`src/rtl/alu_pkg.sv`:
```
// Shared types and widths for the ALU arbiter block.
// Latency: n/a (declarations only).
// Backpressure: n/a.
package alu_pkg;

  localparam int OP_W  = 4;  // operand / opcode width
  localparam int Y_W   = 8;  // ALU result width
  localparam int LAT_W = 4;  // wait counter width, covers ALU_LAT 1..15

  typedef enum logic [1:0] {
    IDLE = 2'd0,
    BUSY = 2'd1,
    DONE = 2'd2
  } state_t;

endpackage

```
`src/rtl/alu_arbiter_if.sv`:
```
// Bundle of requester, ALU and display signals for alu_arbiter.
// Latency: n/a (wires only).
// Backpressure: requests are levels held until the matching done pulse.
// Ports: req0/1, a0/1, b0/1, sel0/1 (requesters), done0/1, result, busy,
//        alu_a/b/sel (to ALU), alu_y (from ALU), disp_val, disp_signed.
interface alu_arbiter_if;
  import alu_pkg::*;

  logic            req0, req1;
  logic [OP_W-1:0] a0, b0, sel0;
  logic [OP_W-1:0] a1, b1, sel1;
  logic            done0, done1;
  logic [Y_W-1:0]  result;
  logic            busy;
  logic [OP_W-1:0] alu_a, alu_b, alu_sel;
  logic [Y_W-1:0]  alu_y;
  logic [Y_W-1:0]  disp_val;
  logic            disp_signed;

  // Arbiter side
  modport slave (
    input  req0, req1, a0, b0, sel0, a1, b1, sel1, alu_y,
    output done0, done1, result, busy, alu_a, alu_b, alu_sel,
           disp_val, disp_signed
  );

  // Requester / ALU side
  modport master (
    output req0, req1, a0, b0, sel0, a1, b1, sel1, alu_y,
    input  done0, done1, result, busy, alu_a, alu_b, alu_sel,
           disp_val, disp_signed
  );

endinterface

```
`src/rtl/rr_arb2.sv`:
```
// Two-way round-robin arbiter with a one-bit priority pointer.
// Latency: combinational grant; pointer updates on the granting edge.
// Backpressure: no grant while en_i is low; pointer frozen on idle cycles.
// Ports: clk, rst_n, req_i[1:0], en_i, gnt_o[1:0] (one-hot or zero).
module rr_arb2 (
  input  logic       clk,
  input  logic       rst_n,
  input  logic [1:0] req_i,
  input  logic       en_i,
  output logic [1:0] gnt_o
);

  // ptr_q = index of the requester that wins a tie
  logic ptr_q, ptr_d;
  logic [1:0] gnt;

  always_comb begin
    gnt   = 2'b00;
    ptr_d = ptr_q;
    if (en_i) begin
      if (req_i == 2'b11) begin
        gnt = ptr_q ? 2'b10 : 2'b01;
      end else begin
        gnt = req_i;
      end
    end
    // Whoever was just served loses the next tie
    if (gnt != 2'b00) begin
      ptr_d = gnt[0];
    end
  end

  always_ff @(posedge clk or negedge rst_n) begin
    if (!rst_n) begin
      ptr_q <= 1'b0;
    end else begin
      ptr_q <= ptr_d;
    end
  end

  assign gnt_o = gnt;

endmodule

```
`src/rtl/alu_arbiter.sv`:
```
// Shares one external ALU between two requesters; captures result for display.
// Latency: grant edge -> ALU_LAT edges -> one-cycle done; next grant 2 edges later.
// Backpressure: requests wait in IDLE; inputs ignored while BUSY/DONE.
// Ports: clk, rst_n, bus (alu_arbiter_if.slave). ALU_LAT legal range 1..15.
module alu_arbiter
  import alu_pkg::*;
#(
  parameter int ALU_LAT = 1
) (
  input  logic                clk,
  input  logic                rst_n,
  alu_arbiter_if.slave        bus
);

  localparam logic [LAT_W-1:0] CNT_ONE  = LAT_W'(1);
  localparam logic [LAT_W-1:0] CNT_LOAD = LAT_W'(ALU_LAT);

  state_t          state_q, state_d;
  logic [LAT_W-1:0] cnt_q, cnt_d;
  logic            win_q, win_d;
  logic [OP_W-1:0] alu_a_q, alu_a_d;
  logic [OP_W-1:0] alu_b_q, alu_b_d;
  logic [OP_W-1:0] alu_sel_q, alu_sel_d;
  logic [Y_W-1:0]  res_q, res_d;
  logic            sgn_q, sgn_d;

  logic [1:0]      gnt;
  logic            gnt_en;
  logic            any_gnt;

  // Arbitration only happens in IDLE, so the pointer never moves elsewhere
  assign gnt_en  = (state_q == IDLE);
  assign any_gnt = |gnt;

  rr_arb2 u_arb (
    .clk   (clk),
    .rst_n (rst_n),
    .req_i ({bus.req1, bus.req0}),
    .en_i  (gnt_en),
    .gnt_o (gnt)
  );

  always_comb begin
    state_d   = state_q;
    cnt_d     = cnt_q;
    win_d     = win_q;
    alu_a_d   = alu_a_q;
    alu_b_d   = alu_b_q;
    alu_sel_d = alu_sel_q;
    res_d     = res_q;
    sgn_d     = sgn_q;
    case (state_q)
      IDLE: begin
        if (any_gnt) begin
          state_d   = BUSY;
          cnt_d     = CNT_LOAD;
          win_d     = gnt[1];
          alu_a_d   = gnt[1] ? bus.a1   : bus.a0;
          alu_b_d   = gnt[1] ? bus.b1   : bus.b0;
          alu_sel_d = gnt[1] ? bus.sel1 : bus.sel0;
        end
      end
      BUSY: begin
        cnt_d = cnt_q - CNT_ONE;
        if (cnt_q == CNT_ONE) begin
          state_d = DONE;
          res_d   = bus.alu_y;
          sgn_d   = alu_sel_q[3];
        end
      end
      DONE: begin
        state_d = IDLE;
      end
      default: begin
        state_d = IDLE;
      end
    endcase
  end

  always_ff @(posedge clk or negedge rst_n) begin
    if (!rst_n) begin
      state_q   <= IDLE;
      cnt_q     <= '0;
      win_q     <= 1'b0;
      alu_a_q   <= '0;
      alu_b_q   <= '0;
      alu_sel_q <= '0;
      res_q     <= '0;
      sgn_q     <= 1'b0;
    end else begin
      state_q   <= state_d;
      cnt_q     <= cnt_d;
      win_q     <= win_d;
      alu_a_q   <= alu_a_d;
      alu_b_q   <= alu_b_d;
      alu_sel_q <= alu_sel_d;
      res_q     <= res_d;
      sgn_q     <= sgn_d;
    end
  end

  // All outputs come straight from registers
  assign bus.done0       = (state_q == DONE) && !win_q;
  assign bus.done1       = (state_q == DONE) &&  win_q;
  assign bus.busy        = (state_q != IDLE);
  assign bus.result      = res_q;
  assign bus.disp_val    = res_q;
  assign bus.disp_signed = sgn_q;
  assign bus.alu_a       = alu_a_q;
  assign bus.alu_b       = alu_b_q;
  assign bus.alu_sel     = alu_sel_q;

endmodule

```
`src/flat_wrapper.sv`:
```
// flat-port wrapper written by rule: the top's interface ports become plain ports
module alu_arbiter_flat import alu_pkg::*;
#(
  parameter int ALU_LAT = 1
)
  (clk, rst_n, bus_req0, bus_req1, bus_a0, bus_b0, bus_sel0, bus_a1, bus_b1, bus_sel1, bus_alu_y, bus_done0, bus_done1, bus_result, bus_busy, bus_alu_a, bus_alu_b, bus_alu_sel, bus_disp_val, bus_disp_signed);
  alu_arbiter_if bus_i ();
  input  logic clk;
  input  logic rst_n;
  input wire logic [$bits(bus_i.req0)-1:0] bus_req0;
  input wire logic [$bits(bus_i.req1)-1:0] bus_req1;
  input wire logic [$bits(bus_i.a0)-1:0] bus_a0;
  input wire logic [$bits(bus_i.b0)-1:0] bus_b0;
  input wire logic [$bits(bus_i.sel0)-1:0] bus_sel0;
  input wire logic [$bits(bus_i.a1)-1:0] bus_a1;
  input wire logic [$bits(bus_i.b1)-1:0] bus_b1;
  input wire logic [$bits(bus_i.sel1)-1:0] bus_sel1;
  input wire logic [$bits(bus_i.alu_y)-1:0] bus_alu_y;
  output wire logic [$bits(bus_i.done0)-1:0] bus_done0;
  output wire logic [$bits(bus_i.done1)-1:0] bus_done1;
  output wire logic [$bits(bus_i.result)-1:0] bus_result;
  output wire logic [$bits(bus_i.busy)-1:0] bus_busy;
  output wire logic [$bits(bus_i.alu_a)-1:0] bus_alu_a;
  output wire logic [$bits(bus_i.alu_b)-1:0] bus_alu_b;
  output wire logic [$bits(bus_i.alu_sel)-1:0] bus_alu_sel;
  output wire logic [$bits(bus_i.disp_val)-1:0] bus_disp_val;
  output wire logic [$bits(bus_i.disp_signed)-1:0] bus_disp_signed;
  assign bus_i.req0 = bus_req0;
  assign bus_i.req1 = bus_req1;
  assign bus_i.a0 = bus_a0;
  assign bus_i.b0 = bus_b0;
  assign bus_i.sel0 = bus_sel0;
  assign bus_i.a1 = bus_a1;
  assign bus_i.b1 = bus_b1;
  assign bus_i.sel1 = bus_sel1;
  assign bus_i.alu_y = bus_alu_y;
  assign bus_done0 = bus_i.done0;
  assign bus_done1 = bus_i.done1;
  assign bus_result = bus_i.result;
  assign bus_busy = bus_i.busy;
  assign bus_alu_a = bus_i.alu_a;
  assign bus_alu_b = bus_i.alu_b;
  assign bus_alu_sel = bus_i.alu_sel;
  assign bus_disp_val = bus_i.disp_val;
  assign bus_disp_signed = bus_i.disp_signed;
  alu_arbiter #(.ALU_LAT(ALU_LAT)) u_core (.clk(clk), .rst_n(rst_n), .bus(bus_i));
endmodule
```
`config.mk`:
```
export PLATFORM = ihp-sg13g2
export DESIGN_NAME = alu_arbiter_flat
export DESIGN_NICKNAME = d
export VERILOG_FILES = /design/src/rtl/alu_pkg.sv /design/src/rtl/alu_arbiter_if.sv /design/src/rtl/rr_arb2.sv /design/src/rtl/alu_arbiter.sv /design/src/flat_wrapper.sv
export SDC_FILE = /design/constraint.sdc
export NUM_CORES = 1
export LEC_CHECK = 0
export CORE_MARGIN = 22
export CORE_UTILIZATION = 54
export CTS_CLUSTER_DIAMETER = 80
export DETAILED_ROUTE_END_ITERATION = 8
export DONT_BUFFER_PORTS = 1
export PLACE_DENSITY = 0.85
export SYNTH_ARGS = -nofsm -noshare
export SYNTH_HDL_FRONTEND = slang
export SYNTH_SLANG_ARGS = --single-unit
```
`constraint.sdc`:
```
create_clock -name clk -period 0.8 [get_ports clk]
set_input_delay 0.12 -clock clk [delete_from_list [all_inputs] [get_ports clk]]
set_output_delay 0.12 -clock clk [all_outputs]
set_load 0.02 [all_outputs]
```
==> metrics.txt, run 1 <==
worst-case hold slack -0.0267 ns; Die W 112 um; Fin. Hold Viols 26; RSZ-0062 raised after global routing true; first-pass GRT wire length 9060 um; CTS clk-pin slew, worst paths 0.07 ns; post-synthesis cell type count 23; r2r worst-path depth 8; #FFs+latches synth 29; standard cell core area 0.00432 mm2; Synth Flop Type dfrbpq_1; Clock Latency Late Sink 0.24 ns; flop2flop setup slack -0.15 ns; largest net degree at the start of global routing 30; share of layout cells above drive strength 1 29.3%; wire per inst 31.4 um; total power 7.08 mW; first-pass detailed-route iteration total 4; fin cells 205; Worst R2R Start u_core.state_q[1]$_DFFE_PN0P_; Worst Setup End Kind flip-flop; Slew headroom 92.5%; mapped cell area 0.00247 mm2; placed cell count 158; Die Span Y 112 um; failing checks negative hold slack, negative setup slack; syn avg cell area 17.9 um2; Routed Antenna Nets 0; drt total wl 6430 um; WP data required 0.91 ns; placer congestion estimate 0.568; CP Max Fanout 8; startpoint types flip-flop; nets 236; ant diodes 0; syn nets 174; placed inst area 0.00268 mm2; clock sinks 29; pre-CTS setup slack -0.107 ns; post-synthesis compound-gate area fraction 13.7%; Metal2 WL 3280 um; Crit Path Class reg -> reg; Synth Instances 138; Layout area overhead 39.2%; Min-Delay Path Class in -> async; Rows 17; Data arrival, critical path 1.06 ns; pin slew with the least headroom to its limit 0.188 ns; Worst VDD drop 11.7 mV; Max clock buf depth 2; Final Core Density 79.7%; minimum clock period 0.947 ns; number of global-route vias before repair 1209; XOR/XNOR Fraction of Synth Area 1.17%; initial antenna violation count 0; area fraction in and, or, nand and nor cells after synthesis 11.4%; leakage power 90.9 nW; starting density of the core 57.3%; number of I/O pins 68; post-synthesis mux area share 6.60%; port bufs 0; Slew Limit Fails 0; Die ar. 0.0125 mm2; worst r2r dst u_core.bus.alu_sel[3]$_DFFE_PN0P_; YS warnings 1; Initial DRC Count 92; DRC viols 0; sequential area share after synthesis 57.5%; number of H-tree levels 3; PnR worst setup slack -0.147 ns; Metal3 routed WL 2660 um; design area 0.00344 mm2; Layout Skew 0.0182 ns; CTS root buf buf_2; power density cells 2060 mW/mm2; Metal4 WL 487 um; Detailed Place HPWL 4240 um; Final period util 118%; TritonCTS Buffers 9; largest family of logic cells by synthesized area compound AO/OA/AOI/OAI gates; status finished with violations; Max-cap violations 0; tapcell count 0; final setup vio count 29; grt ovf 0; max-fanout violation count 0; via count 1284; DR vias/cell 6.26; gr usage total 7.09%; CTS tree done; top achievable clock speed 1060 MHz
==> how the worst max path moves through the flow <==
stage                                         end                           from  slack [ns]
6_report        u_core.bus.alu_sel[3]$_DFFE_PN0P_  u_core.state_q[1]$_DFFE_PN0P_       -0.15
5_1_grt                                 bus_done0  u_core.state_q[1]$_DFFE_PN0P_       -0.20
4_1_cts        u_core.bus.disp_val[7]$_DFFE_PN0P_    u_core.cnt_q[2]$_DFFE_PN0P_       -0.11
3_5_place_dp   u_core.bus.disp_val[5]$_DFFE_PN0P_    u_core.cnt_q[2]$_DFFE_PN0P_       -0.11
3_3_place_gp   u_core.bus.disp_val[0]$_DFFE_PN0P_    u_core.cnt_q[2]$_DFFE_PN0P_       -0.11
2_1_floorplan  u_core.bus.disp_signed$_DFFE_PN0P_    u_core.cnt_q[2]$_DFFE_PN0P_       -0.04
==> final cells by class <==
type                    instances  area, um2
multi-input cells              78        894
flip-flops and latches         29       1420
fillers                       147        876
clock buffers                  13        111
inverters                      16       98.0
clock inverters                 3       16.3
repair buffers                 66        898
==> state kept, by name, indices dropped and copies added (netlist names) <==
name                    flops
u_core.bus.disp_val         8
u_core.win_q                1
u_core.u_arb.ptr_q          1
u_core.bus.alu_sel          4
u_core.state_q              2
u_core.bus.disp_signed      1
u_core.bus.alu_a            4
u_core.bus.alu_b            4
u_core.cnt_q                4
==> worst max-delay path: stages (launching register included) <==
cell and delay [ns]:
dfrbpq_1 0.18, buf_2 0.07, nor2_2 0.08, buf_8 0.10
nand3_1 0.08, buf_4 0.11, buf_16 0.08, nand2_2 0.04
a22oi_1 0.08
==> per-layer routing <==
| metal | GRT usage [%] | vias up | part of all wire (%) |
|---|---|---|---|
| Metal5 | 0 | - | 0 |
| Metal2 | 19.4 | 596 | 51 |
| Metal4 | 0.350 | 0 | 7.6 |
| Metal3 | 9.88 | 79 | 41 |
| Metal1 | - | 609 | - |
==> cells by family after synthesis <==
| family | Yosys count |
|---|---|
| simple gates | 33 |
| buf+inv | 31 |
| mux | 9 |
| flops | 29 |
| xor+xnor | 2 |
| compound gates | 34 |
==> synth_stat cells (2+ instances only) <==
cell      instances  area [um2]
nor2_1            4        29.0
dfrbpq_1         29        1420
mux2_1            9         163
buf_1            10        72.6
xnor2_1           2        29.0
and2_1            2        18.1
buf_8             2        47.2
nand2_1          13        94.3
nor3_1            2        18.1
nand3_1           4        36.3
o21ai_1           4        36.3
inv_1            16        87.1
nand2b_1          2        18.1
nor2b_1           2        18.1
a22oi_1          13         141
buf_2             2        18.1
a21o_1            2        25.4
a21oi_1          15         136
==> where the power goes <==
part / switching [mW] / total, mW / internal, mW
clock network: 0.371 / 0.658 / 0.287
registers: 0.478 / 3.43 / 2.95
logic: 1.44 / 3.00 / 1.55
==> through the flow <==
stage,TNS [ns],hold slack [ns]
floorplan,-0.354,0.202
global placement,-1.19,0.210
detailed placement,-1.53,0.216
CTS,-2.37,-0.0142
global route,-4.52,-0.0459
finish,-2.88,-0.0267
==> cell usage in the layout, fill, tap and decap left out, drive strengths merged, types with 3 or more instances in the layout <==
master | netlist | final
dlygate4sd3 | 0 | 19
nand2 | 13 | 13
nand3 | 4 | 4
a22oi | 13 | 13
buf | 15 | 60
a21oi | 15 | 15
inv | 16 | 19
nor3 | 3 | 3
o21ai | 4 | 4
dfrbpq | 29 | 29
nor2 | 5 | 5
mux2 | 9 | 9
==> timing repair <==
action                     CTS  global route
cloned                       0             0
setup buffers               13             3
pin swaps                   34             4
setup endpoints to repair   26            35
hold buffers                14             5
resized for setup           31            15
hold endpoints to repair    36            34
No activity file was read; power rests on OpenSTA's default activity.
==> inputs of run 2 (changes only) <==
CELL_PAD_IN_SITES_DETAIL_PLACEMENT = 0   (was not set)
CELL_PAD_IN_SITES_GLOBAL_PLACEMENT = 2   (was not set)
CORE_ASPECT_RATIO = 1.25   (was not set)
CORE_UTILIZATION = 34   (was 54)
clock period = 0.81 ns   (was 0.8 ns; I/O delays follow)
==> metrics.txt, run 2 (synthesis gave the netlist of run 1 again) <==
standard cell core area 0.00717 mm2; CTS tree done; PnR worst setup slack -0.0897 ns; worst-case hold slack 0.00679 ns; Worst VDD drop 24.4 mV; clock sinks 29; drt total wl 5630 um; Max-cap violations 0; Worst Setup End Kind flip-flop; tapcell count 0; leakage power 268 nW; number of global-route vias before repair 1128; CTS root buf buf_4; Crit Path Class reg -> reg; Die Span Y 139 um; most frequent cells in the layout buf_1, dfrbpq_1, inv_1; Min-Delay Path Class in -> async; status finished with violations; Die W 120 um; number of H-tree levels 3; minimum clock period 0.900 ns; Data arrival, critical path 1.00 ns; Final period util 111%; fin cells 190; Max clock buf depth 2; number of flip-flops in the largest register 8; Layout area overhead 27.9%; largest net degree at the start of global routing 30; Crit. Startpoint u_core.cnt_q[2]$_DFFE_PN0P_; starting density of the core 34.5%; first-pass detailed-route iteration total 4; Fin. Hold Viols 0; via count 1129; top achievable clock speed 1110 MHz; grt ovf 0; startpoint types flip-flop; Clock Latency Late Sink 0.22 ns; initial antenna violation count 0; placed cell count 157; RSZ-0062 raised after global routing true; Initial DRC Count 46; Routed Antenna Nets 0; pin slew with the least headroom to its limit 0.189 ns; TritonCTS Buffers 9; failing checks negative setup slack; Worst R2R Start u_core.cnt_q[2]$_DFFE_PN0P_; CTS clk-pin slew, worst paths 0.04 ns; Layout Skew 0.00323 ns; Detailed Place HPWL 4310 um; first-pass GRT wire length 8160 um; gr usage total 4.69%; ant diodes 0; CP Max Fanout 8; final setup vio count 26; power density cells 2160 mW/mm2; max-fanout violation count 0; Slew headroom 92.5%; Die ar. 0.0168 mm2; wire per inst 29.6 um; port bufs 0; Slew Limit Fails 0; placer congestion estimate 0.580; nets 221; number of I/O pins 68; DRC viols 0; WP data required 0.91 ns; Rows 25; most common cell after layout, fill and taps aside buf_1; share of layout cells above drive strength 1 28.9%; DR vias/cell 5.94
run 2: cell count changes in the layout (fill, tap and decap cells not counted), sizes merged:
cell	delta
buf	-1
dlygate4sd3	-14
run 2: final timing paths:
check | to | slack, ns | depth (start not counted)
max in group asynchronous | u_core.bus.alu_a[3]$_DFFE_PN0P_ | 0.30 | 1
min in group clk | u_core.bus.alu_a[0]$_DFFE_PN0P_ | 0.01 | 2
setup / recovery | u_core.bus.disp_val[2]$_DFFE_PN0P_ | -0.09 | 5
hold reg to reg | u_core.bus.disp_val[4]$_DFFE_PN0P_ | 0.32 | 1
hold / removal | u_core.bus.alu_a[0]$_DFFE_PN0P_ | 0.007 | 0
setup reg to reg | u_core.bus.disp_val[2]$_DFFE_PN0P_ | -0.09 | 5
run 2: report_power, final:
group          switching, mW  total (mW)  internal [mW]
clock                  0.360       0.832          0.472
sequential             0.473        3.40           2.92
combinational           1.33        2.60           1.27
total                   2.16        6.83           4.67
run 2: final cells by class:
class                   count  area (um2)
repair buffers             51         564
flip-flops and latches     29        1420
fillers                   447        4000
inverters                  16        98.0
clock buffers              13         160
clock inverters             3        16.3
multi-input cells          78         900
run 2: per-layer routing:
| metal | wire length [um] | GRT usage, % | part of all wire (%) | vias up |
|---|---|---|---|---|
| Metal1 | - | - | - | 582 |
| Metal2 | 2880 | 11.3 | 51 | 531 |
| Metal3 | 2700 | 7.83 | 48 | 16 |
| Metal4 | 48 | 0 | 0.85 | 0 |
| Metal5 | 0 | 0 | 0 | - |
run 2: stage by stage:
stage	area (um2)	utilization [%]	total power [mW]	TNS, ns	setup WS (ns)
global placement	2640	36.9	5.42	-0.696	-0.0825
global route	3160	44.1	7.20	-2.73	-0.140
finish	3160	44.1	6.83	-1.38	-0.0897
detailed placement	2640	36.9	5.53	-1.35	-0.0892
floorplan	2470	-	4.86	-0.264	-0.0294
CTS	3010	41.9	6.69	-1.06	-0.0804
run 2: repair_timing:
| action | CTS | global route |
|---|---|---|
| hold buffers | 1 | 4 |
| pin swaps | 22 | 16 |
| setup buffers | 7 | 5 |
| resized for setup | 28 | 13 |
| cloned | 0 | 0 |
| hold endpoints to repair | 1 | 8 |
| endpoints found under the setup margin | 22 | 30 |
run 2: worst max-delay path, stage by stage, from the launching register on:
cell	delay, ns
dfrbpq_1	0.18
or2_1	0.12
nor3_2	0.09
and2_2	0.14
buf_8	0.09
mux2_1	0.16
==> inputs of run 3 (changes only) <==
CORE_UTILIZATION = 40   (was 34)
PLACE_DENSITY = 0.93   (was 0.85)
clock period = 1.16 ns   (was 0.81 ns; I/O delays follow)
==> metrics.txt, run 3 (synthesis gave the netlist of run 1 again) <==
clock sinks 29; setup repair bufs after CTS 0; fin cells 146; drt total wl 4780 um; tapcell count 0; Final period util 90.5%; Slowest Stage Delay on Critical Path 0.21 ns; Detailed Place HPWL 3840 um; WP data required 1.24 ns; CP max-delay cell dfrbpq_1; largest net degree at the start of global routing 30; leakage power 233 nW; number of flip-flops in the largest register 8; Buf/Inv on CP 1; port bufs 0; Fin Setup TNS 0 ns; Die W 114 um; first-pass GRT wire length 7120 um; ant diodes 0; Min-Delay Path Class in -> reg; number of H-tree levels 3; Clock Latency Late Sink 0.22 ns; most frequent cells in the layout dfrbpq_1, inv_1, a21oi_1; Layout Skew 0.00243 ns; CTS clk-pin slew, worst paths 0.04 ns; RSZ-0062 raised after global routing false; CTS Hold Bufs 0; Slew Limit Fails 0; nets 181; grt ovf 0; Routed Antenna Nets 0; number of I/O pins 68; CTS tree done; DR vias/cell 6.39; Die Span Y 132 um; Fillers 373; TritonCTS Buffers 9; most common cell after layout, fill and taps aside dfrbpq_1; total power 4.06 mW; Data arrival, critical path 1.13 ns; area of the multi-input gates 813 um2; max-fanout violation count 0; CP cell instances nor2_2 -> and3_1 -> buf_1 -> a21oi_1 -> a22oi_1; Max-cap violations 0; power density cells 1590 mW/mm2; gr usage total 4.65%; top achievable clock speed 953 MHz; sequential standard cell area 0.00142 mm2; Initial DRC Count 55; Worst VDD drop 7.68 mV; standard cell core area 0.00609 mm2; placed inst area 0.00240 mm2; starting density of the core 40.6%; share of layout cells above drive strength 1 7.53%; first-pass detailed-route iteration total 4; Layout area overhead 3.01%; post-cts gate resize count 0; Fin. Hold Viols 0; Max clock buf depth 2; via count 933; DRC viols 0; pre-CTS setup slack 0.114 ns; Worst Setup End Kind flip-flop; initial antenna violation count 0; PnR worst setup slack 0.110 ns; minimum clock period 1.05 ns; cell family with most CP delay simple AND/OR/NAND/NOR gates; design area 0.00255 mm2; CP Max Fanout 8; status completed; Crit Path Class reg -> reg; final setup vio count 0; CTS root buf buf_4; placer congestion estimate 0.562; Rows 23; Die ar. 0.0151 mm2; startpoint types flip-flop; Slew headroom 85.3%; wire per inst 32.7 um; pin slew with the least headroom to its limit 0.370 ns; placed cell count 134; number of global-route vias before repair 998
-- run 3: area by class of cell --
cell class	instances	area share, %
clock inverters	3	0.641
clock buffers	9	5.13
multi-input cells	78	31.9
repair buffers	11	3.13
inverters	16	3.42
flip-flops and latches	29	55.8
-- run 3: worst paths after layout --
| kind | from | to | slack [ns] | cells after the start |
|---|---|---|---|---|
| hold reg to reg | u_core.u_arb.ptr_q$_DFFE_PN0P_ | u_core.u_arb.ptr_q$_DFFE_PN0P_ | 0.30 | 1 |
| setup / recovery | u_core.state_q[0]$_DFFE_PN0P_ | u_core.bus.alu_a[1]$_DFFE_PN0P_ | 0.11 | 5 |
| setup reg to reg | u_core.state_q[0]$_DFFE_PN0P_ | u_core.bus.alu_a[1]$_DFFE_PN0P_ | 0.11 | 5 |
| hold / removal | bus_req0 | u_core.win_q$_DFFE_PN0P_ | 0.04 | 1 |
| max in group asynchronous | rst_n | u_core.cnt_q[1]$_DFFE_PN0P_ | 1.08 | 0 |
| min in group asynchronous | rst_n | u_core.bus.alu_b[0]$_DFFE_PN0P_ | 0.06 | 0 |
-- run 3: worst register-to-register path, stage by stage (launching register included) --
cell and delay (ns):
dfrbpq_1 0.21, nor2_2 0.13, and3_1 0.21, buf_1 0.18, a21oi_1 0.10, a22oi_1 0.09
-- run 3: metrics by stage --
| stage | hold slack [ns] | utilization [%] |
|---|---|---|
| final | 0.0374 | 41.8 |
| after global routing | 0.0172 | 41.8 |
| after CTS | 0.0324 | 41.8 |
| after detailed placement | 0.262 | 39.4 |
| after global placement | 0.258 | 39.4 |
| after floorplan | 0.256 | - |
-- run 3: layer usage --
| layer | GRT usage [%] | vias up | wire (um) | share of wire (%) |
|---|---|---|---|---|
| Metal1 | - | 497 | - | - |
| Metal2 | 9.88 | 428 | 2060 | 43 |
| Metal3 | 8.75 | 8 | 2700 | 56 |
| Metal4 | 0.0317 | 0 | 19 | 0.40 |
| Metal5 | 0 | - | 0 | 0 |
-- run 3: where the power goes --
| part | internal [mW] | switching [mW] |
|---|---|---|
| Sequential | 2.04 | 0.538 |
| Clock | 0.290 | 0.236 |
| Combinational | 0.452 | 0.500 |
